<file path="src/rtl/mc_inj_seq_pkg.sv">
// Shared definitions for the multicast inject/eject sequencers: port indices,
// destination-list region masks, sequencer state encoding and a popcount helper.
package mc_inj_seq_pkg;

  localparam int P_N = 0;
  localparam int P_E = 1;
  localparam int P_S = 2;
  localparam int P_W = 3;
  localparam int P_L = 4;

  // Network ports occupy the indices below the local port.
  localparam int NUM_PORT       = P_L;
  localparam int DST_LIST_WIDTH = 20;

  localparam logic [DST_LIST_WIDTH-1:0] N_MASK = 20'h0000F;
  localparam logic [DST_LIST_WIDTH-1:0] E_MASK = 20'h000F0;
  localparam logic [DST_LIST_WIDTH-1:0] S_MASK = 20'h00F00;
  localparam logic [DST_LIST_WIDTH-1:0] W_MASK = 20'h0F000;
  localparam logic [DST_LIST_WIDTH-1:0] L_MASK = 20'hF0000;

  localparam logic [DST_LIST_WIDTH-1:0] PROD_MASK = N_MASK | E_MASK | S_MASK | W_MASK;

  localparam logic [NUM_PORT-1:0][DST_LIST_WIDTH-1:0] PORT_MASK =
    {W_MASK, S_MASK, E_MASK, N_MASK};

  typedef enum logic [1:0] {
    IDLE  = 2'b00,
    ISSUE = 2'b01
  } seq_state_e;

  function automatic logic [2:0] popcnt4(input logic [3:0] v);
    return {2'b00, v[0]} + {2'b00, v[1]} + {2'b00, v[2]} + {2'b00, v[3]};
  endfunction

endpackage

</file>
<file path="src/rtl/mc_port_req.sv">
// Splits a remaining destination list into per-port requests, granted replica
// lists and the mask of regions retired by this cycle's effective grant.
module mc_port_req
  import mc_inj_seq_pkg::*;
#(
  parameter int DST_W = DST_LIST_WIDTH
) (
  input  logic [DST_W-1:0]                 dst,
  input  logic [NUM_PORT-1:0]              gnt,
  output logic [NUM_PORT-1:0]              req,
  output logic [NUM_PORT-1:0]              eff_gnt,
  output logic [NUM_PORT-1:0][DST_W-1:0]   port_dst,
  output logic [DST_W-1:0]                 retire
);

  logic [NUM_PORT-1:0][DST_W-1:0] region;

  for (genvar p = 0; p < NUM_PORT; p++) begin : g_port
    assign region[p]   = dst & DST_W'(PORT_MASK[p]);
    assign req[p]      = |region[p];
    // Grants on ports we did not request are ignored entirely.
    assign eff_gnt[p]  = gnt[p] & req[p];
    assign port_dst[p] = eff_gnt[p] ? region[p] : '0;
  end

  always_comb begin
    retire = '0;
    for (int p = 0; p < NUM_PORT; p++)
      if (eff_gnt[p]) retire = retire | DST_W'(PORT_MASK[p]);
  end

endmodule

</file>
<file path="src/rtl/mc_inj_seq.sv">
// Injection-side multicast sequencer: holds one PE flit, requests every
// productive port, retires granted regions and flags starvation.
module mc_inj_seq
  import mc_inj_seq_pkg::*;
#(
  parameter int FLIT_W        = 64,
  parameter int DST_W         = DST_LIST_WIDTH,
  parameter int STARVE_THRESH = 8,
  parameter int CNT_W         = 4
) (
  input  logic              clk,
  input  logic              rst_n,
  input  logic              in_valid,
  output logic              in_ready,
  input  logic [DST_W-1:0]  in_dst,
  input  logic [FLIT_W-1:0] in_data,
  output logic [3:0]        req_o,
  input  logic [3:0]        gnt_i,
  output logic [FLIT_W-1:0] out_data,
  output logic [DST_W-1:0]  out_dst_n,
  output logic [DST_W-1:0]  out_dst_e,
  output logic [DST_W-1:0]  out_dst_s,
  output logic [DST_W-1:0]  out_dst_w,
  output logic              starve_o,
  output logic              drop_o,
  output logic [15:0]       rep_cnt
);

  localparam logic [CNT_W-1:0] THRESH = CNT_W'(STARVE_THRESH);
  localparam logic [DST_W-1:0] PROD   = DST_W'(PROD_MASK);

  seq_state_e                     state, state_nxt;
  logic [DST_W-1:0]               dst_rem, dst_nxt, dst_act, retire;
  logic [FLIT_W-1:0]              data_nxt;
  logic [CNT_W-1:0]               cnt, cnt_nxt;
  logic [15:0]                    rep_nxt;
  logic                           drop_nxt;
  logic [NUM_PORT-1:0]            eff_gnt;
  logic [NUM_PORT-1:0][DST_W-1:0] port_dst;

  // Outside ISSUE the leftover list (L bits, dropped flit) must not request.
  assign dst_act = (state == ISSUE) ? dst_rem : '0;

  mc_port_req #(.DST_W(DST_W)) u_port_req (
    .dst      (dst_act),
    .gnt      (gnt_i),
    .req      (req_o),
    .eff_gnt  (eff_gnt),
    .port_dst (port_dst),
    .retire   (retire)
  );

  assign in_ready  = (state == IDLE);
  assign out_dst_n = port_dst[P_N];
  assign out_dst_e = port_dst[P_E];
  assign out_dst_s = port_dst[P_S];
  assign out_dst_w = port_dst[P_W];

  always_comb begin
    state_nxt = state;
    dst_nxt   = dst_rem;
    data_nxt  = out_data;
    cnt_nxt   = cnt;
    rep_nxt   = rep_cnt;
    drop_nxt  = 1'b0;
    case (state)
      IDLE: begin
        cnt_nxt = '0;
        if (in_valid) begin
          dst_nxt  = in_dst;
          data_nxt = in_data;
          if (|(in_dst & PROD)) state_nxt = ISSUE;
          else                  drop_nxt  = 1'b1;
        end
      end
      ISSUE: begin
        dst_nxt = dst_rem & ~retire;
        rep_nxt = rep_cnt + {13'd0, popcnt4(eff_gnt)};
        if (|eff_gnt)          cnt_nxt = '0;
        else if (cnt != THRESH) cnt_nxt = cnt + 1'b1;
        if (!(|(dst_nxt & PROD))) begin
          state_nxt = IDLE;
          cnt_nxt   = '0;
        end
      end
      default: state_nxt = IDLE;
    endcase
  end

  always_ff @(posedge clk or negedge rst_n) begin
    if (!rst_n) state <= IDLE;
    else        state <= state_nxt;
  end

  always_ff @(posedge clk or negedge rst_n) begin
    if (!rst_n) begin
      dst_rem  <= '0;
      out_data <= '0;
      cnt      <= '0;
      starve_o <= 1'b0;
      drop_o   <= 1'b0;
      rep_cnt  <= '0;
    end else begin
      dst_rem  <= dst_nxt;
      out_data <= data_nxt;
      cnt      <= cnt_nxt;
      starve_o <= (cnt_nxt == THRESH);
      drop_o   <= drop_nxt;
      rep_cnt  <= rep_nxt;
    end
  end

endmodule

</file>
<file path="config.mk">
export PLATFORM = ihp-sg13g2
export DESIGN_NAME = mc_inj_seq
export DESIGN_NICKNAME = d
export VERILOG_FILES = /design/src/rtl/mc_inj_seq_pkg.sv /design/src/rtl/mc_port_req.sv /design/src/rtl/mc_inj_seq.sv
export SDC_FILE = /design/constraint.sdc
export NUM_CORES = 1
export LEC_CHECK = 0
export BUFFER_PORTS_ARGS = -buffer_cell sg13g2_buf_2
export CORE_MARGIN = 20
export CORE_UTILIZATION = 30
export CTS_CLUSTER_SIZE = 7
export DETAILED_ROUTE_END_ITERATION = 6
export HOLD_SLACK_MARGIN = 0.08
export PLACE_DENSITY = 0.66
export SLEW_MARGIN = 0
export SYNTH_ARGS = -nofsm -noshare
export SYNTH_HDL_FRONTEND = slang
export SYNTH_SLANG_ARGS = --single-unit
</file>
<file path="constraint.sdc">
create_clock -name clk -period 1.35 [get_ports clk]
set_input_delay 0.2025 -clock clk [delete_from_list [all_inputs] [get_ports clk]]
set_output_delay 0.2025 -clock clk [all_outputs]
set_load 0.02 [all_outputs]
</file>
### Yosys cells after proc, flatten, opt, wreduce, memory -nomap -nowiden

Cells that the tools add are included.

* $add $sub $neg: 5
* eq/ne operators: 6
* mux-type cells: 22
* bitwise operators: 6
* reduce and logical (&&, ||, !) cells: 12

Operators by type and width (number)
* 16-bit 2-to-1 mux: 3
* 20-bit case mux with 2 select lines: 1
* 16-bit OR reduction: 2
* 12-bit 2-to-1 mux: 2
* 20-bit bitwise AND: 1
* 20-bit 2-to-1 mux: 1
* 4-bit 2-to-1 mux: 5
* 20-bit inverter: 1
* 4-bit OR reduction: 5
* 16-bit by 3-bit adder with 16-bit output: 1
* 8-bit 2-to-1 mux: 2
* 4-bit case mux with 2 select lines: 1
* 2-bit 2-to-1 mux: 3
* 4-bit by 1-bit adder with 4-bit output, second input constant: 1
* 1-bit bitwise AND: 4
* 4-bit == test, second input constant: 1
* 2-bit != test, second input constant: 2
* 4-bit != test, second input constant: 1
* 2-bit case mux with 2 select lines: 1
* 2-bit AND reduction: 2
* 2-bit by 1-bit adder with 3-bit output: 1
* 3-bit by 1-bit adder with 3-bit output: 1
* 1-bit 2-to-1 mux: 3
* 3-bit AND reduction: 1
* other kinds (5): 5

* register bits: 108
* bits of input ports: 91
* output and inout port bits: 167
* logic and storage cells: 58

### Longest topological paths before layout

Gate-level depths: netlist (run 1).

* word-level depth: 14
* gate-level depth with buffers: 10
* mapped depth without buffers: 6

### Hierarchy

A second synthesis (run 1) with hierarchy kept.

* cells, all modules: 526
* area total of the unflattened synthesis: 9723.4 um^2

Modules (own cells, without submodules)
* mc_inj_seq: instances 1, cells an instance 417, area an instance 8867.0 um^2, seq. area each 5241.8 um^2
* mc_port_req: instances 1, cells an instance 109, area an instance 856.4 um^2, seq. area each 0.0 um^2

### Worst setup path before layout (run 1)

No wires, ideal clock.

* path type: register to register
* start point: register dst_rem[12]
* end point: register rep_cnt[3]
* setup time: 0.127 ns
* arrival time: 1.222 ns
* path slack: 0.001 ns
* cell stages (with the launch flop): 10
* path buffers: 3
* cells stage by stage: dfrbpq_1 -> or4_1 -> buf_4 -> a22oi_1 -> buf_4 -> nand3_1 -> a221oi_1 -> buf_4 -> a21oi_2 -> xor2_1

* longest elaborated chain between the ends: 5

Ends and longest elaborated chain
* start: declaration: RTL line mc_inj_seq.sv:33 `logic [DST_W-1:0] dst_rem, dst_nxt, dst_act, retire;`
* start signal: assignment: RTL line mc_inj_seq.sv:104 `dst_rem <= dst_nxt;`
* 16-bit 2-to-1 mux: RTL line mc_inj_seq.sv:42 `assign dst_act = (state == ISSUE) ? dst_rem : '0;`
* 4-bit OR reduction: RTL line mc_port_req.sv:20 `assign req[p] = |region[p];`
* 1-bit bitwise AND: RTL line mc_port_req.sv:22 `assign eff_gnt[p] = gnt[p] & req[p];`
* 3-bit by 1-bit adder with 3-bit output: RTL line mc_inj_seq_pkg.sv:32 `return {2'b00, v[0]} + {2'b00, v[1]} + {2'b00, v[2]} + {2'b00, v[3]};`
* 16-bit by 3-bit adder with 16-bit output: RTL line mc_inj_seq.sv:78 `rep_nxt = rep_cnt + {13'd0, popcnt4(eff_gnt)};`
* end signal: assignment: RTL line mc_inj_seq.sv:109 `rep_cnt <= rep_nxt;`
* end: declaration: RTL line mc_inj_seq.sv:26 `output logic [15:0] rep_cnt`

Every way passes these cells.
A chain may end at the register's enable or synchronous reset.

### Worst setup path in the final report (run 1)

* start point: register dst_rem[1]
* end point: register rep_cnt[5]

* longest elaborated chain between the ends: 7

Ends and longest elaborated chain (RTL line)
* 16-bit 2-to-1 mux: mc_inj_seq.sv:42
* 4-bit OR reduction: mc_port_req.sv:20
* 1-bit bitwise AND: mc_port_req.sv:22
* 1-bit by 1-bit adder with 2-bit output: mc_inj_seq_pkg.sv:32
* 2-bit by 1-bit adder with 3-bit output: mc_inj_seq_pkg.sv:32
* 3-bit by 1-bit adder with 3-bit output: mc_inj_seq_pkg.sv:32
* 16-bit by 3-bit adder with 16-bit output: mc_inj_seq.sv:78

Every way passes these cells.

==> results of run 1 <==
-- how the worst max path moves through the flow --
stage | from | to | slack [ns] | cells after the start
global route | dst_rem[15] | rep_cnt[3] | -0.11 | 8
finish | dst_rem[1] | rep_cnt[5] | 0.008 | 8
detailed placement | state[0] | rep_cnt[9] | -0.06 | 8
global placement | dst_rem[12] | rep_cnt[3] | -0.01 | 8
CTS | dst_rem[15] | rep_cnt[5] | -0.03 | 8
floorplan | dst_rem[12] | rep_cnt[3] | 0.0008 | 9
-- synth_stat cells --
master	count
sg13g2_buf_4	6
sg13g2_mux2_1	64
sg13g2_a221oi_1	1
sg13g2_nand2_1	11
sg13g2_buf_2	1
sg13g2_inv_1	8
sg13g2_nor2b_1	19
sg13g2_or3_1	1
sg13g2_xor2_1	13
sg13g2_tielo	1
sg13g2_o21ai_1	19
sg13g2_and4_1	2
sg13g2_or2_1	1
sg13g2_or4_1	6
sg13g2_and2_1	29
sg13g2_dfrbpq_1	103
sg13g2_nor2_1	9
sg13g2_nand2b_1	5
sg13g2_buf_1	84
sg13g2_nand3_1	11
sg13g2_nor4_1	15
sg13g2_buf_8	3
sg13g2_xnor2_1	6
sg13g2_nor3_1	4
sg13g2_nand4_1	11
sg13g2_nor4_2	1
sg13g2_nor3_2	3
sg13g2_a21oi_1	20
sg13g2_a22oi_1	2
sg13g2_a21oi_2	7
sg13g2_nand3b_1	16
-- state kept, by name, indices dropped and copies added (netlist names) --
signal	flops
dst_rem	16
starve_o	1
cnt	4
out_data	64
rep_cnt	16
state	1
drop_o	1
-- cell families after synthesis --
family / Yosys count
simple gates: 144
flops: 103
buf+inv: 102
mux: 64
compound gates: 49
xor+xnor: 19
other cells: 1
-- cell type report --
type	instances	area, um^2
Sequential cell	103	5048
Multi-Input combinational cell	276	3520
Timing Repair Buffer	320	3079
Clock buffer	17	749.3
Fill cell	1761	16850
Tie cell	64	464.5
Clock inverter	9	48.99
Inverter	8	43.55
-- where the power goes --
group | switching, mW | total (mW) | internal, mW
Sequential | 0.461 | 6.37 | 5.91
Clock | 0.902 | 2.70 | 1.79
Combinational | 2.64 | 4.95 | 2.31
-- per-layer routing --
metal   wire (um)  vias to the layer above
Metal3      11150                       39
Metal5          0                        -
Metal2      12710                     1897
Metal4        195                        0
Metal1          -                     2250
-- repair_timing --
item / in CTS / in global routing
setup buffers: 2 / 4
pin swaps: 10 / 8
endpoints found under the hold margin: 24 / 2
setup endpoints to repair: 22 / 23
gates resized for setup: 1 / 21
hold buffers: 24 / 2
-- critical path: cells and delay by family (launching register included) --
| family | cells | cell delay [ns] |
|---|---|---|
| flops | 1 | 0.17 |
| buf+inv | 2 | 0.27 |
| simple gates | 3 | 0.42 |
| xor+xnor | 1 | 0.11 |
| compound gates | 2 | 0.25 |
==> impl.org, run 1 <==
** CTS
- Number of clock sinks :: 103
- Num CTS Buffers :: 17
- Clock latency on the worst-skew pair :: 0.30 ns
- H-Tree Level Count :: 4
- Clock-pin slew was measured on the worst setup and hold paths at 0.03 ns.
- TritonCTS built the clock tree.
- CTS Root Cell :: sg13g2_buf_8
- No sink is reached through more buffers than the 2 on the longest clock path.

** STA
- The max-fanout violation count is 1.
- Worst Hold Margin :: 0.1001 ns
- The number of hold violations in the final report is 0.
- Setup slack closes at 0.007890 ns.
- For the final routed database, the setup TNS stands at 0 ns.
- Worst slew margin relative to its limit :: 90.23%
- Minimum period implied by the final worst setup slack :: 1.342 ns
- Of the available clock period, the critical path in the final layout requires 99.42%.
- Maximum achievable frequency :: 745.1 MHz
- Maximum clock skew at final layout :: 0.003909 ns
- The final max-slew violation count came to 0.
- Setup repair after global routing could not meet its margin everywhere.
- At the pin with the least slew margin, the transition time is 0.2450 ns.
- Setup violations remaining at the end of the flow were counted as 0.

** Floorplanning
- The region available for standard cell placement spans 0.02980 mm^2.
- Chip Width :: 215.7 um
- In this run the vertical extent of the chip is 215.7 um.
- In this run the core area contains 45 standard-cell rows.
- Die Outline Area :: 0.04652 mm^2
- Number of top-level pins :: 258
- # Taps :: 0
- Effective utilization at floorplan :: 31.07%

** Yosys
- Netlist cell types :: 31
- Leading post-synthesis cells by cell area :: sg13g2_dfrbpq_1 (54%), sg13g2_mux2_1 (13%), sg13g2_buf_1 (6.6%)
- Summing the sequential cell areas from Yosys gives 54.50% of the chip area.
- Simple-gate share of the synthesized area :: 15.74%
- Of the total synthesized cell area, the portion taken by XOR and XNOR cells is 2.979%.
- Of all cell types, the one taking the most synthesized area is sg13g2_dfrbpq_1.
- Area of the mapped netlist :: 0.009259 mm^2
- Syn avg cell area :: 19.21 um^2
- Of the post-synthesis cell area, the part taken by muxes is 12.54%.
- Area fraction of the dominant cell type after synthesis :: 54.50%
- Combinational family with the most area after synthesis :: simple AND/OR/NAND/NOR gates
- Flop and latch count out of synthesis :: 103
- Summing the areas of all compound-gate instances in the mapped netlist gives 5.310% of the synthesized area.
- For this run, the number of Yosys warnings is 1.
- Synthesis produced a netlist whose cell count is 482.

** GRT
- Busiest metal layer after global routing :: Metal2
- Global routing used 0% of the available Metal4 tracks.
- The initial antenna violation count was 0.
- Metal2 Track Usage GR :: 15.67%
- Number of global-route vias before repair :: 4565
- Wire length of the first global-routing pass :: 33.90 mm
- Total congestion overflow after global routing :: 0
- Overall Global Routing Usage :: 6.668%
- Global routing Metal3 resource utilization :: 11.42%
- Largest net degree at the start of global routing :: 17

** Route
- Post-detailed-route count of antenna-violating nets :: 0
- For this block, the routed nets add up to 24.06 mm of wire.
- After detailed routing, the number of vias per cell comes to 5.252.
- DRC violations left :: 0
- Routed length per instance :: 30.18 um
- The pre-antenna-repair detailed-routing pass consisted of 4 iterations.
- For this block, the initial DRC count from the detailed router was 127.
- The routed layout has 4186 vias.

** Run status
- Run status :: finished with violations
- Violations in the final reports :: fanout limit

** Placement
- # port buffers :: 189
- Routability-driven placement finished with a final weighted congestion of 0.5821.
- OpenSTA, run right after detailed placement, puts the worst setup slack at -0.06316 ns.
- After detailed placement, the total cell area comes to 0.01153 mm^2.
- Number of placed cells counting well taps :: 739
- Half-perimeter wire length of the detailed placement result :: 19.21 mm

** Critical path
- Startpoint of the most critical register-to-register path :: dst_rem[1]
- The signal on the critical path passes through or4_1, buf_4, nand2_1, nand3_1, a221oi_1, buf_4, a21oi_2, xor2_1.
- The worst setup path is of the reg2reg kind.
- At the worst endpoint, the arrival time is 1.51 ns.
- Setup crit end kind :: flop
- Worst setup slack for register-to-register paths :: 0.008 ns
- STA classifies the critical path startpoint as a flop.
- Longest individual stage delay on the worst path :: 0.26 ns
- In this run the worst path has a maximum fanout of 6.
- Crit path top cell by count :: sg13g2_buf_4
- Depth of the most critical reg-to-reg path :: 8
- CP max stage cell :: sg13g2_or4_1
- Critical Path RT :: 1.52 ns
- The endpoint identified for the worst register-to-register timing path is rep_cnt[5].

** Run
- Max-cap violations in this run came to 0.

** Cells and area
- Utilization of the core after routing :: 43.46%
- The top cell types in the final layout, fill and taps aside, are sg13g2_buf_2 (199), sg13g2_dfrbpq_1 (102), sg13g2_buf_1 (83), sg13g2_mux2_1 (64), sg13g2_tielo (64).
- # diodes :: 0
- Most common library cell in the layout ignoring fill and taps :: sg13g2_buf_2
- Non-filler instance count after layout :: 797
- In the final layout, the share of cells above drive strength 1 is 32.37%.
- Cell area after layout :: 0.01295 mm^2
- The net count of the finished layout is 881.
- Layout overhead on the synthesized area :: 39.90%

** Power and ir drop
- Leakage :: 1148 nW
- Total power after layout :: 14.01 mW
- Worst ir drop on vdd :: 12.77 mV
- In this run the power density over the cells is 1082 mW/mm^2.

** Min path
- The path with the worst hold slack has its endpoint at out_data[62].
- The worst hold path belongs to the class in2reg.
- Min-Delay Path Depth :: 2
- Start point of the worst hold path :: in_data[62]
(Power assumes the default switching activity.)
==> run 2: changes to the inputs <==
--- a/config.mk
+++ b/config.mk
@@ -12,6 +12,7 @@
 export DETAILED_ROUTE_END_ITERATION = 6
 export HOLD_SLACK_MARGIN = 0.08
 export PLACE_DENSITY = 0.66
+export RECOVER_POWER = 100
 export SLEW_MARGIN = 0
 export SYNTH_ARGS = -nofsm -noshare
 export SYNTH_HDL_FRONTEND = slang
==> impl.org, run 2 (same netlist as run 1, synthesis figures left out) <==
** STA
- Sum of negative setup slack :: 0 ns (unchanged)
- The max-fanout violation count is 1 (unchanged).
- Measured slew at the worst slew-check pin :: 0.2450 ns (unchanged)
- Setup repair after global routing could not meet its margin everywhere.
- The largest clock skew in the final design was 0.004419 ns (+0.0005105 ns).
- Number of hold violations in the final report :: 0 (unchanged)
- Maximum achievable frequency :: 745.1 MHz (about the same)
- Part of the cycle the worst path needs :: 99.41% (about the same)
- Minimum period implied by the final worst setup slack :: 1.342 ns (-0.000008770 ns)
- The number of setup violations in the final report came to 0 (unchanged).
- The worst setup margin came to 0.007899 ns (+0.000008770 ns).
- Number of slew-limit violations in the final report :: 0 (unchanged)
- Worst slew margin relative to its limit :: 90.23% (unchanged)

** Route
- The residual DRC count was 0 (unchanged).
- The number of DRC markers in iteration 0 is 128 (+0.79%).
- Post-detailed-route count of antenna-violating nets :: 0 (unchanged)
- The routed wirelength normalized by instance count is 30.15 um (-0.10%).
- Via total after detailed routing :: 4182 (-0.096%)
- The detail-routed via count per cell is 5.247 (about the same).
- Detailed-routing iteration count for the pre-antenna-repair pass :: 4 (unchanged)
- Overall routed net length :: 24.03 mm (-0.10%)

** GRT
- Number of global-route vias before repair :: 4565 (unchanged)
- The total global-route track usage was 6.668% (unchanged).
- The total grt overflow came to 0 (unchanged).
- Largest net degree at the start of global routing :: 17 (unchanged)
- The wire length of the first global-routing pass came to 33.90 mm (unchanged).
- Antenna violations before repair :: 0 (unchanged)

** Placement
- # port buffers :: 189 (unchanged)
- Final weighted congestion in routability-driven placement :: 0.5821 (unchanged)
- Half-perimeter wire length of the detailed placement result :: 19.21 mm (unchanged)
- The placement-stage cell area is 0.01153 mm^2 (unchanged).
- The worst-case setup slack after placement is -0.06316 ns (unchanged).
- Number of placed cells counting well taps :: 739 (unchanged)

** Floorplanning
- The count of pins on the block boundary came to 258 (unchanged).
- The horizontal die dimension is 215.7 um (unchanged).
- # rows :: 45 (unchanged)
- The die outline area is 0.04652 mm^2 (unchanged).
- The placeable core region is 0.02980 mm^2 (unchanged).
- The effective utilization at floorplan was 31.07% (unchanged).
- The die span in y was 215.7 um (unchanged).
- The well tap count is 0 (unchanged).

** CTS
- Number of clock sinks :: 103 (unchanged)
- Clk pin slew, worst setup/hold paths :: 0.03 ns (about the same)
- TritonCTS built the clock tree.
- Num CTS Buffers :: 17 (unchanged)
- The tree is rooted in a sg13g2_buf_8.
- Clock latency on the worst-skew pair :: 0.30 ns (about the same)
- The maximum clock insertion buffer count was 2 (unchanged).
- H-Tree Level Count :: 4 (unchanged)

** Cells and area
- Largest registers :: out_data x64, dst_rem x16, rep_cnt x16
- Layout cell share with drive strength beyond 1 :: 31.37% (-1.0 points)
- Non-filler instance count after layout :: 797 (unchanged)
- The final net count is 881 (unchanged).
- Leaving out fill and tap cells, the most frequent cell in the layout is sg13g2_buf_2.
- From synthesis to final layout, the design area changed by 39.58%.
- Flip-flop count of the largest register, all copies and words added :: 64 (unchanged)
- # diodes :: 0 (unchanged)
- Register containing the most flip-flops in the final layout :: out_data
- Cell area after layout :: 0.01292 mm^2 (-0.22%)
- The top cell types in the final layout, fill and taps aside, are sg13g2_buf_2 (194), sg13g2_dfrbpq_1 (102), sg13g2_buf_1 (89), sg13g2_mux2_1 (64), sg13g2_tielo (64).
- Count of fill cells added during filler insertion :: 1765 (+0.23%)

** Critical path
- Setup crit end kind :: flop
- The worst setup path is launched from a flop.
- The data arrival time of the critical path came to 1.51 ns (about the same).
- In this run the critical register-to-register path is launched from dst_rem[1].
- The most critical setup path has its startpoint at dst_rem[1].
- Critical Path RT :: 1.52 ns (about the same)
- The largest fanout of any net on the critical path came to 6 (unchanged).
- Crit Path Class :: reg2reg

** Power and ir drop
- The share of power burned in registers came to 45.5% (about the same).
- Leakage :: 1148 nW (about the same)
- Net Switching :: 4.002 mW (about the same)
- Worst ir drop on vdd :: 13.95 mV (+9.2%)
- Power per Cell Area :: 1084 mW/mm^2 (+0.18%)
- Combinational share of power :: 35.3% (about the same)
- The cell internal power dissipation was 10.00 mW (about the same).
- Total power after layout :: 14.01 mW (about the same)
- Clock share of power :: 19.3% (about the same)
- Fraction of power spent switching nets :: 28.57% (about the same)

** Min path
- Tightest Hold Check Type :: in2reg
- The worst hold path begins at in_data[62].

** Run status
- Run status :: finished with violations
- The final reports fail on fanout limit.

** Run
- The number of max-cap violations was 0 (unchanged).
[run 2: cell types whose count changed in the layout (fill, tap and decap cells not counted)]
cell	delta
sg13g2_and2_2	-2
sg13g2_buf_8	-1
sg13g2_and2_1	+2
sg13g2_buf_2	-5
sg13g2_buf_1	+6
[run 2: worst paths after layout]
path | endpoint | slack [ns] | depth (start not counted)
setup / recovery | rep_cnt[5] | 0.008 | 8
hold / removal | out_data[62] | 0.1 | 2
setup reg to reg | rep_cnt[5] | 0.008 | 8
hold reg to reg | rep_cnt[15] | 0.27 | 1
max in group asynchronous | out_data[13] | 0.59 | 3
min in group asynchronous | out_data[27] | 0.22 | 1
[run 2: power by group through the flow]
stage               clock (mW)  combinational (mW)  sequential, mW
finish                    2.70                4.94            6.37
global route              2.87                5.34            6.46
CTS                       2.76                4.84            6.36
detailed placement           0                4.74            6.39
global placement             0                4.74            6.34
floorplan                    0                2.24            6.95
[run 2: per-stage QoR]
step / hold slack (ns) / util (%)
6_report: 0.09982 / 43.37
5_1_grt: 0.08156 / 43.37
4_1_cts: 0.08041 / 42.75
3_5_place_dp: 0.2710 / 38.70
3_3_place_gp: 0.2812 / 38.70
2_1_floorplan: 0.2707 / -
[run 2: critical path, stage by stage (launching register included)]
cell and delay (ns):
sg13g2_dfrbpq_1 0.17, sg13g2_or4_1 0.26, sg13g2_buf_4 0.11, sg13g2_nand2_1 0.05
sg13g2_nand3_1 0.11, sg13g2_a221oi_1 0.19, sg13g2_buf_4 0.16, sg13g2_a21oi_2 0.06
sg13g2_xor2_1 0.11
[run 2: per-layer routing]
layer	vias to the layer above	wire [um]	part of all wire [%]	global-route usage, %
Metal1	2252	-	-	-
Metal5	-	0	0	0
Metal2	1888	12660	53	15.67
Metal4	0	239	0.99	0
Metal3	42	11130	46	11.42
[run 2: final cells by class]
| type | instances | area, um^2 | share of cell area (%) |
|---|---|---|---|
| multi-input combinational | 276 | 3516 | 27.21 |
| tie | 64 | 464.5 | 3.594 |
| inverter | 8 | 43.55 | 0.3369 |
| timing repair buffer | 320 | 3054 | 23.63 |
| clock inverter | 9 | 48.99 | 0.3791 |
| sequential | 103 | 5048 | 39.06 |
| clock buffer | 17 | 749.3 | 5.798 |
[run 2: timing repair]
item | CTS | global route
hold endpoints to repair | 24 | 2
endpoints found under the setup margin | 22 | 23
setup buffers | 2 | 4
hold buffers | 24 | 2
gates resized for setup | 1 | 21
pin swaps | 10 | 8
==> run 3: changes to the inputs <==
--- a/config.mk
+++ b/config.mk
@@ -6,10 +6,12 @@
 export NUM_CORES = 1
 export LEC_CHECK = 0
 export BUFFER_PORTS_ARGS = -buffer_cell sg13g2_buf_2
+export CAP_MARGIN = 20
 export CORE_MARGIN = 20
 export CORE_UTILIZATION = 30
 export CTS_CLUSTER_SIZE = 7
 export DETAILED_ROUTE_END_ITERATION = 6
+export GPL_TIMING_DRIVEN = 0
 export HOLD_SLACK_MARGIN = 0.08
 export PLACE_DENSITY = 0.66
 export RECOVER_POWER = 100
==> impl.org, run 3 (same netlist as run 1, synthesis figures left out) <==
** Run status
- The flow ran to the end, but the final reports show violations.
- Violations in the final reports :: fanout limit, setup timing

** Run
- The number of max-cap violations is 0 (unchanged).

** GRT
- Wire length of the first global-routing pass :: 37.72 mm (+11%)
- The pin count of the biggest net entering global routing was 17 (unchanged).
- Antenna violations before repair :: 0 (unchanged)
- Total congestion overflow after global routing :: 0 (unchanged)
- Number of global-route vias before repair :: 4834 (+5.9%)
- Overall Global Routing Usage :: 7.451% (+0.78 points)

** CTS
- The number of clock buffers inserted by TritonCTS is 17 (unchanged).
- Number of buffers on the longest clock path :: 2 (unchanged)
- The clock latency on the worst-skew pair is 0.30 ns (about the same).
- H-Tree Level Count :: 4 (unchanged)
- The root buffer cell chosen for the clock tree is sg13g2_buf_8.
- CTS tree :: built
- The TritonCTS sink count is 103 (unchanged).
- The clock-pin transition on the worst setup and hold timing paths is 0.03 ns (about the same).

** Power and ir drop
- Leakage :: 1100 nW (-4.2%)
- Worst ir drop on vdd :: 6.998 mV (-50%)
- The power density over the cells was 1028 mW/mm^2 (-5.1%).

** Cells and area
- Leaving out fill and tap cells, the most frequent cells in the layout are sg13g2_buf_1 (238), sg13g2_buf_2 (96), sg13g2_dfrbpq_1 (94), sg13g2_mux2_1 (64), sg13g2_tielo (64).
- The largest registers in the layout are out_data x64, dst_rem x16, rep_cnt x16.
- The diode insertion count for antenna repair was 0 (unchanged).
- Most common library cell in the layout ignoring fill and taps :: sg13g2_buf_1
- Final-stage net count :: 962 (+9.2%)
- The layout cell share with drive strength beyond 1 was 19.59% (-12 points).
- out_data holds more flip-flops than any other register.
- From synthesis to final layout, the design area changed by 47.72%.
- The number of non-filler instances in the completed layout was 878 (+10%).
- Flip-flop count of the largest register, all copies and words added :: 64 (unchanged)

** Placement
- The placer congestion estimate is 0.5788 (-0.57%).
- Half-perimeter wire length of the detailed placement result :: 20.05 mm (+4.4%)
- # port buffers :: 188 (-0.53%)
- The placed instance count was 769 (+4.1%).

** Critical path
- The worst endpoint required time came to 1.53 ns (about the same).
- Startpoint of the most critical register-to-register path :: dst_rem[4]
- Endpoint arrival time on the critical path :: 1.71 ns (+0.20 ns)
- The critical path is of the reg2reg type.
- Critical Path Fanout Max :: 5 (-1)
- Crit path top cell by count :: sg13g2_buf_1
- The signal on the critical path passes through or4_1, buf_1, nand4_1, buf_1, buf_1, buf_1, buf_1, buf_1, buf_1, nor2_2, nand2_1, nand4_1, or3_1.
- Kind of cell with the highest combined delay on the critical path :: simple AND/OR/NAND/NOR gates
- Sort of element at the start of the critical path :: flop
- Longest individual stage delay on the worst path :: 0.26 ns (about the same)
- STA classifies the critical path endpoint as a flop.
- The number of buffer and inverter stages on the critical path came to 7 (+5).
- CP max stage cell :: sg13g2_or4_1
- The most critical setup path has its startpoint at dst_rem[4].

** Route
- Via total after detailed routing :: 4509 (+7.8%)
- DR iter-0 viols :: 168 (+31%)
- DRC violations left :: 0 (unchanged)
- Number of vias per cell :: 5.136 (-2.1%)
- The count of nets left with antenna violations after detail routing was 0 (unchanged).
- Overall routed net length :: 26.38 mm (+9.8%)
- Routed length per instance :: 30.05 um (-0.34%)
- Detailed-routing iteration count for the pre-antenna-repair pass :: 4 (unchanged)

** Floorplanning
- The count of pins on the block boundary came to 258 (unchanged).
- The die span in y was 215.7 um (unchanged).
- # rows :: 45 (unchanged)
- The well tap count is 0 (unchanged).
- The placeable core region was 0.02980 mm^2 (unchanged).
- Chip Width :: 215.7 um (unchanged)
- Die Outline Area :: 0.04652 mm^2 (unchanged)
- Effective utilization at floorplan :: 31.07% (unchanged)

** STA
- Minimum period implied by the final worst setup slack :: 1.534 ns (+0.1919 ns)
- Setup repair after global routing could not meet its margin everywhere.
- The max-fanout violation count is 1 (unchanged).
- Maximum clock skew at final layout :: 0.01205 ns (+0.007635 ns)
- PnR worst setup slack :: -0.1840 ns (-0.1919 ns)
- The remaining max-slew budget at the tightest pin was 87.35% (-2.9 points).
- The peak clock frequency supported by timing is 651.9 MHz (-13%).
- Worst Hold Margin :: 0.09819 ns (-0.001630 ns)
- The actual slew at the worst max-slew pin was 0.3172 ns (+0.07227 ns).
- The share of the clock period used by the worst path after layout came to 113.6% (+14 points).
- The number of setup violations in the final report came to 23 (+23).
- The final max-slew violation count was 0 (unchanged).
- The number of hold violations in the final report came to 0 (unchanged).

** Min path
- The startpoint identified for the worst hold timing path is in_data[8].
- The worst hold path belongs to the class in2reg.
run 3: metal layers:
metal	track usage (%)	up-vias	routed length (um)
Metal5	0	-	0
Metal4	0.009576	0	398
Metal3	12.28	52	12200
Metal2	18.11	2049	13790
Metal1	-	2408	-
run 3: power by group:
| part | internal (mW) | switching, mW |
|---|---|---|
| registers | 5.92 | 0.493 |
| clock network | 1.79 | 0.943 |
| logic | 2.23 | 2.68 |
run 3: timing repair:
item / in CTS / in global routing
setup buffers: 30 / 11
endpoints found under the setup margin: 76 / 39
endpoints found under the hold margin: 30 / 18
pin swaps: 28 / 23
resized for setup: 62 / 14
hold buffers: 30 / 18
run 3: worst paths after layout:
| check | depth (start not counted) | slack [ns] | to |
|---|---|---|---|
| setup / recovery | 13 | -0.18 | rep_cnt[1] |
| hold / removal | 2 | 0.1 | out_data[8] |
| setup reg to reg | 13 | -0.18 | rep_cnt[1] |
| hold reg to reg | 1 | 0.27 | rep_cnt[15] |
| max in group asynchronous | 4 | 0.41 | starve_o |
| min in group asynchronous | 2 | 0.29 | out_data[41] |
run 3: layout make-up:
class	instances	area, um^2
buffer	90	725.8
clock buffer	17	749.3
clock inverter	9	48.99
fill	1796	16120
inverter	8	43.55
multi-input combinational	276	3529
sequential	103	5062
tie	64	464.5
timing repair buffer	311	3054
run 3: through the flow:
stage	power [mW]	worst slack (ns)	utilization [%]	setup TNS, ns	area (um^2)
after floorplan	9.194	0.0008016	-	0	9716
after global placement	10.86	-0.4116	38.33	-45.27	11420
after detailed placement	11.02	-0.3853	39.20	-21.35	11680
after CTS	14.36	-0.1485	45.38	-1.182	13520
after global routing	14.74	-0.2932	45.89	-8.197	13680
final	14.07	-0.1840	45.89	-2.193	13680
run 3: worst reg2reg max path: stages (launching register included):
cell and delay [ns]:
sg13g2_dfrbpq_1 0.21, sg13g2_or4_1 0.26, sg13g2_buf_1 0.09, sg13g2_nand4_1 0.06
sg13g2_buf_1 0.08, sg13g2_buf_1 0.06, sg13g2_buf_1 0.07, sg13g2_buf_1 0.08
sg13g2_buf_1 0.08, sg13g2_buf_1 0.09, sg13g2_nor2_2 0.06, sg13g2_nand2_1 0.05
sg13g2_nand4_1 0.09, sg13g2_or3_1 0.16
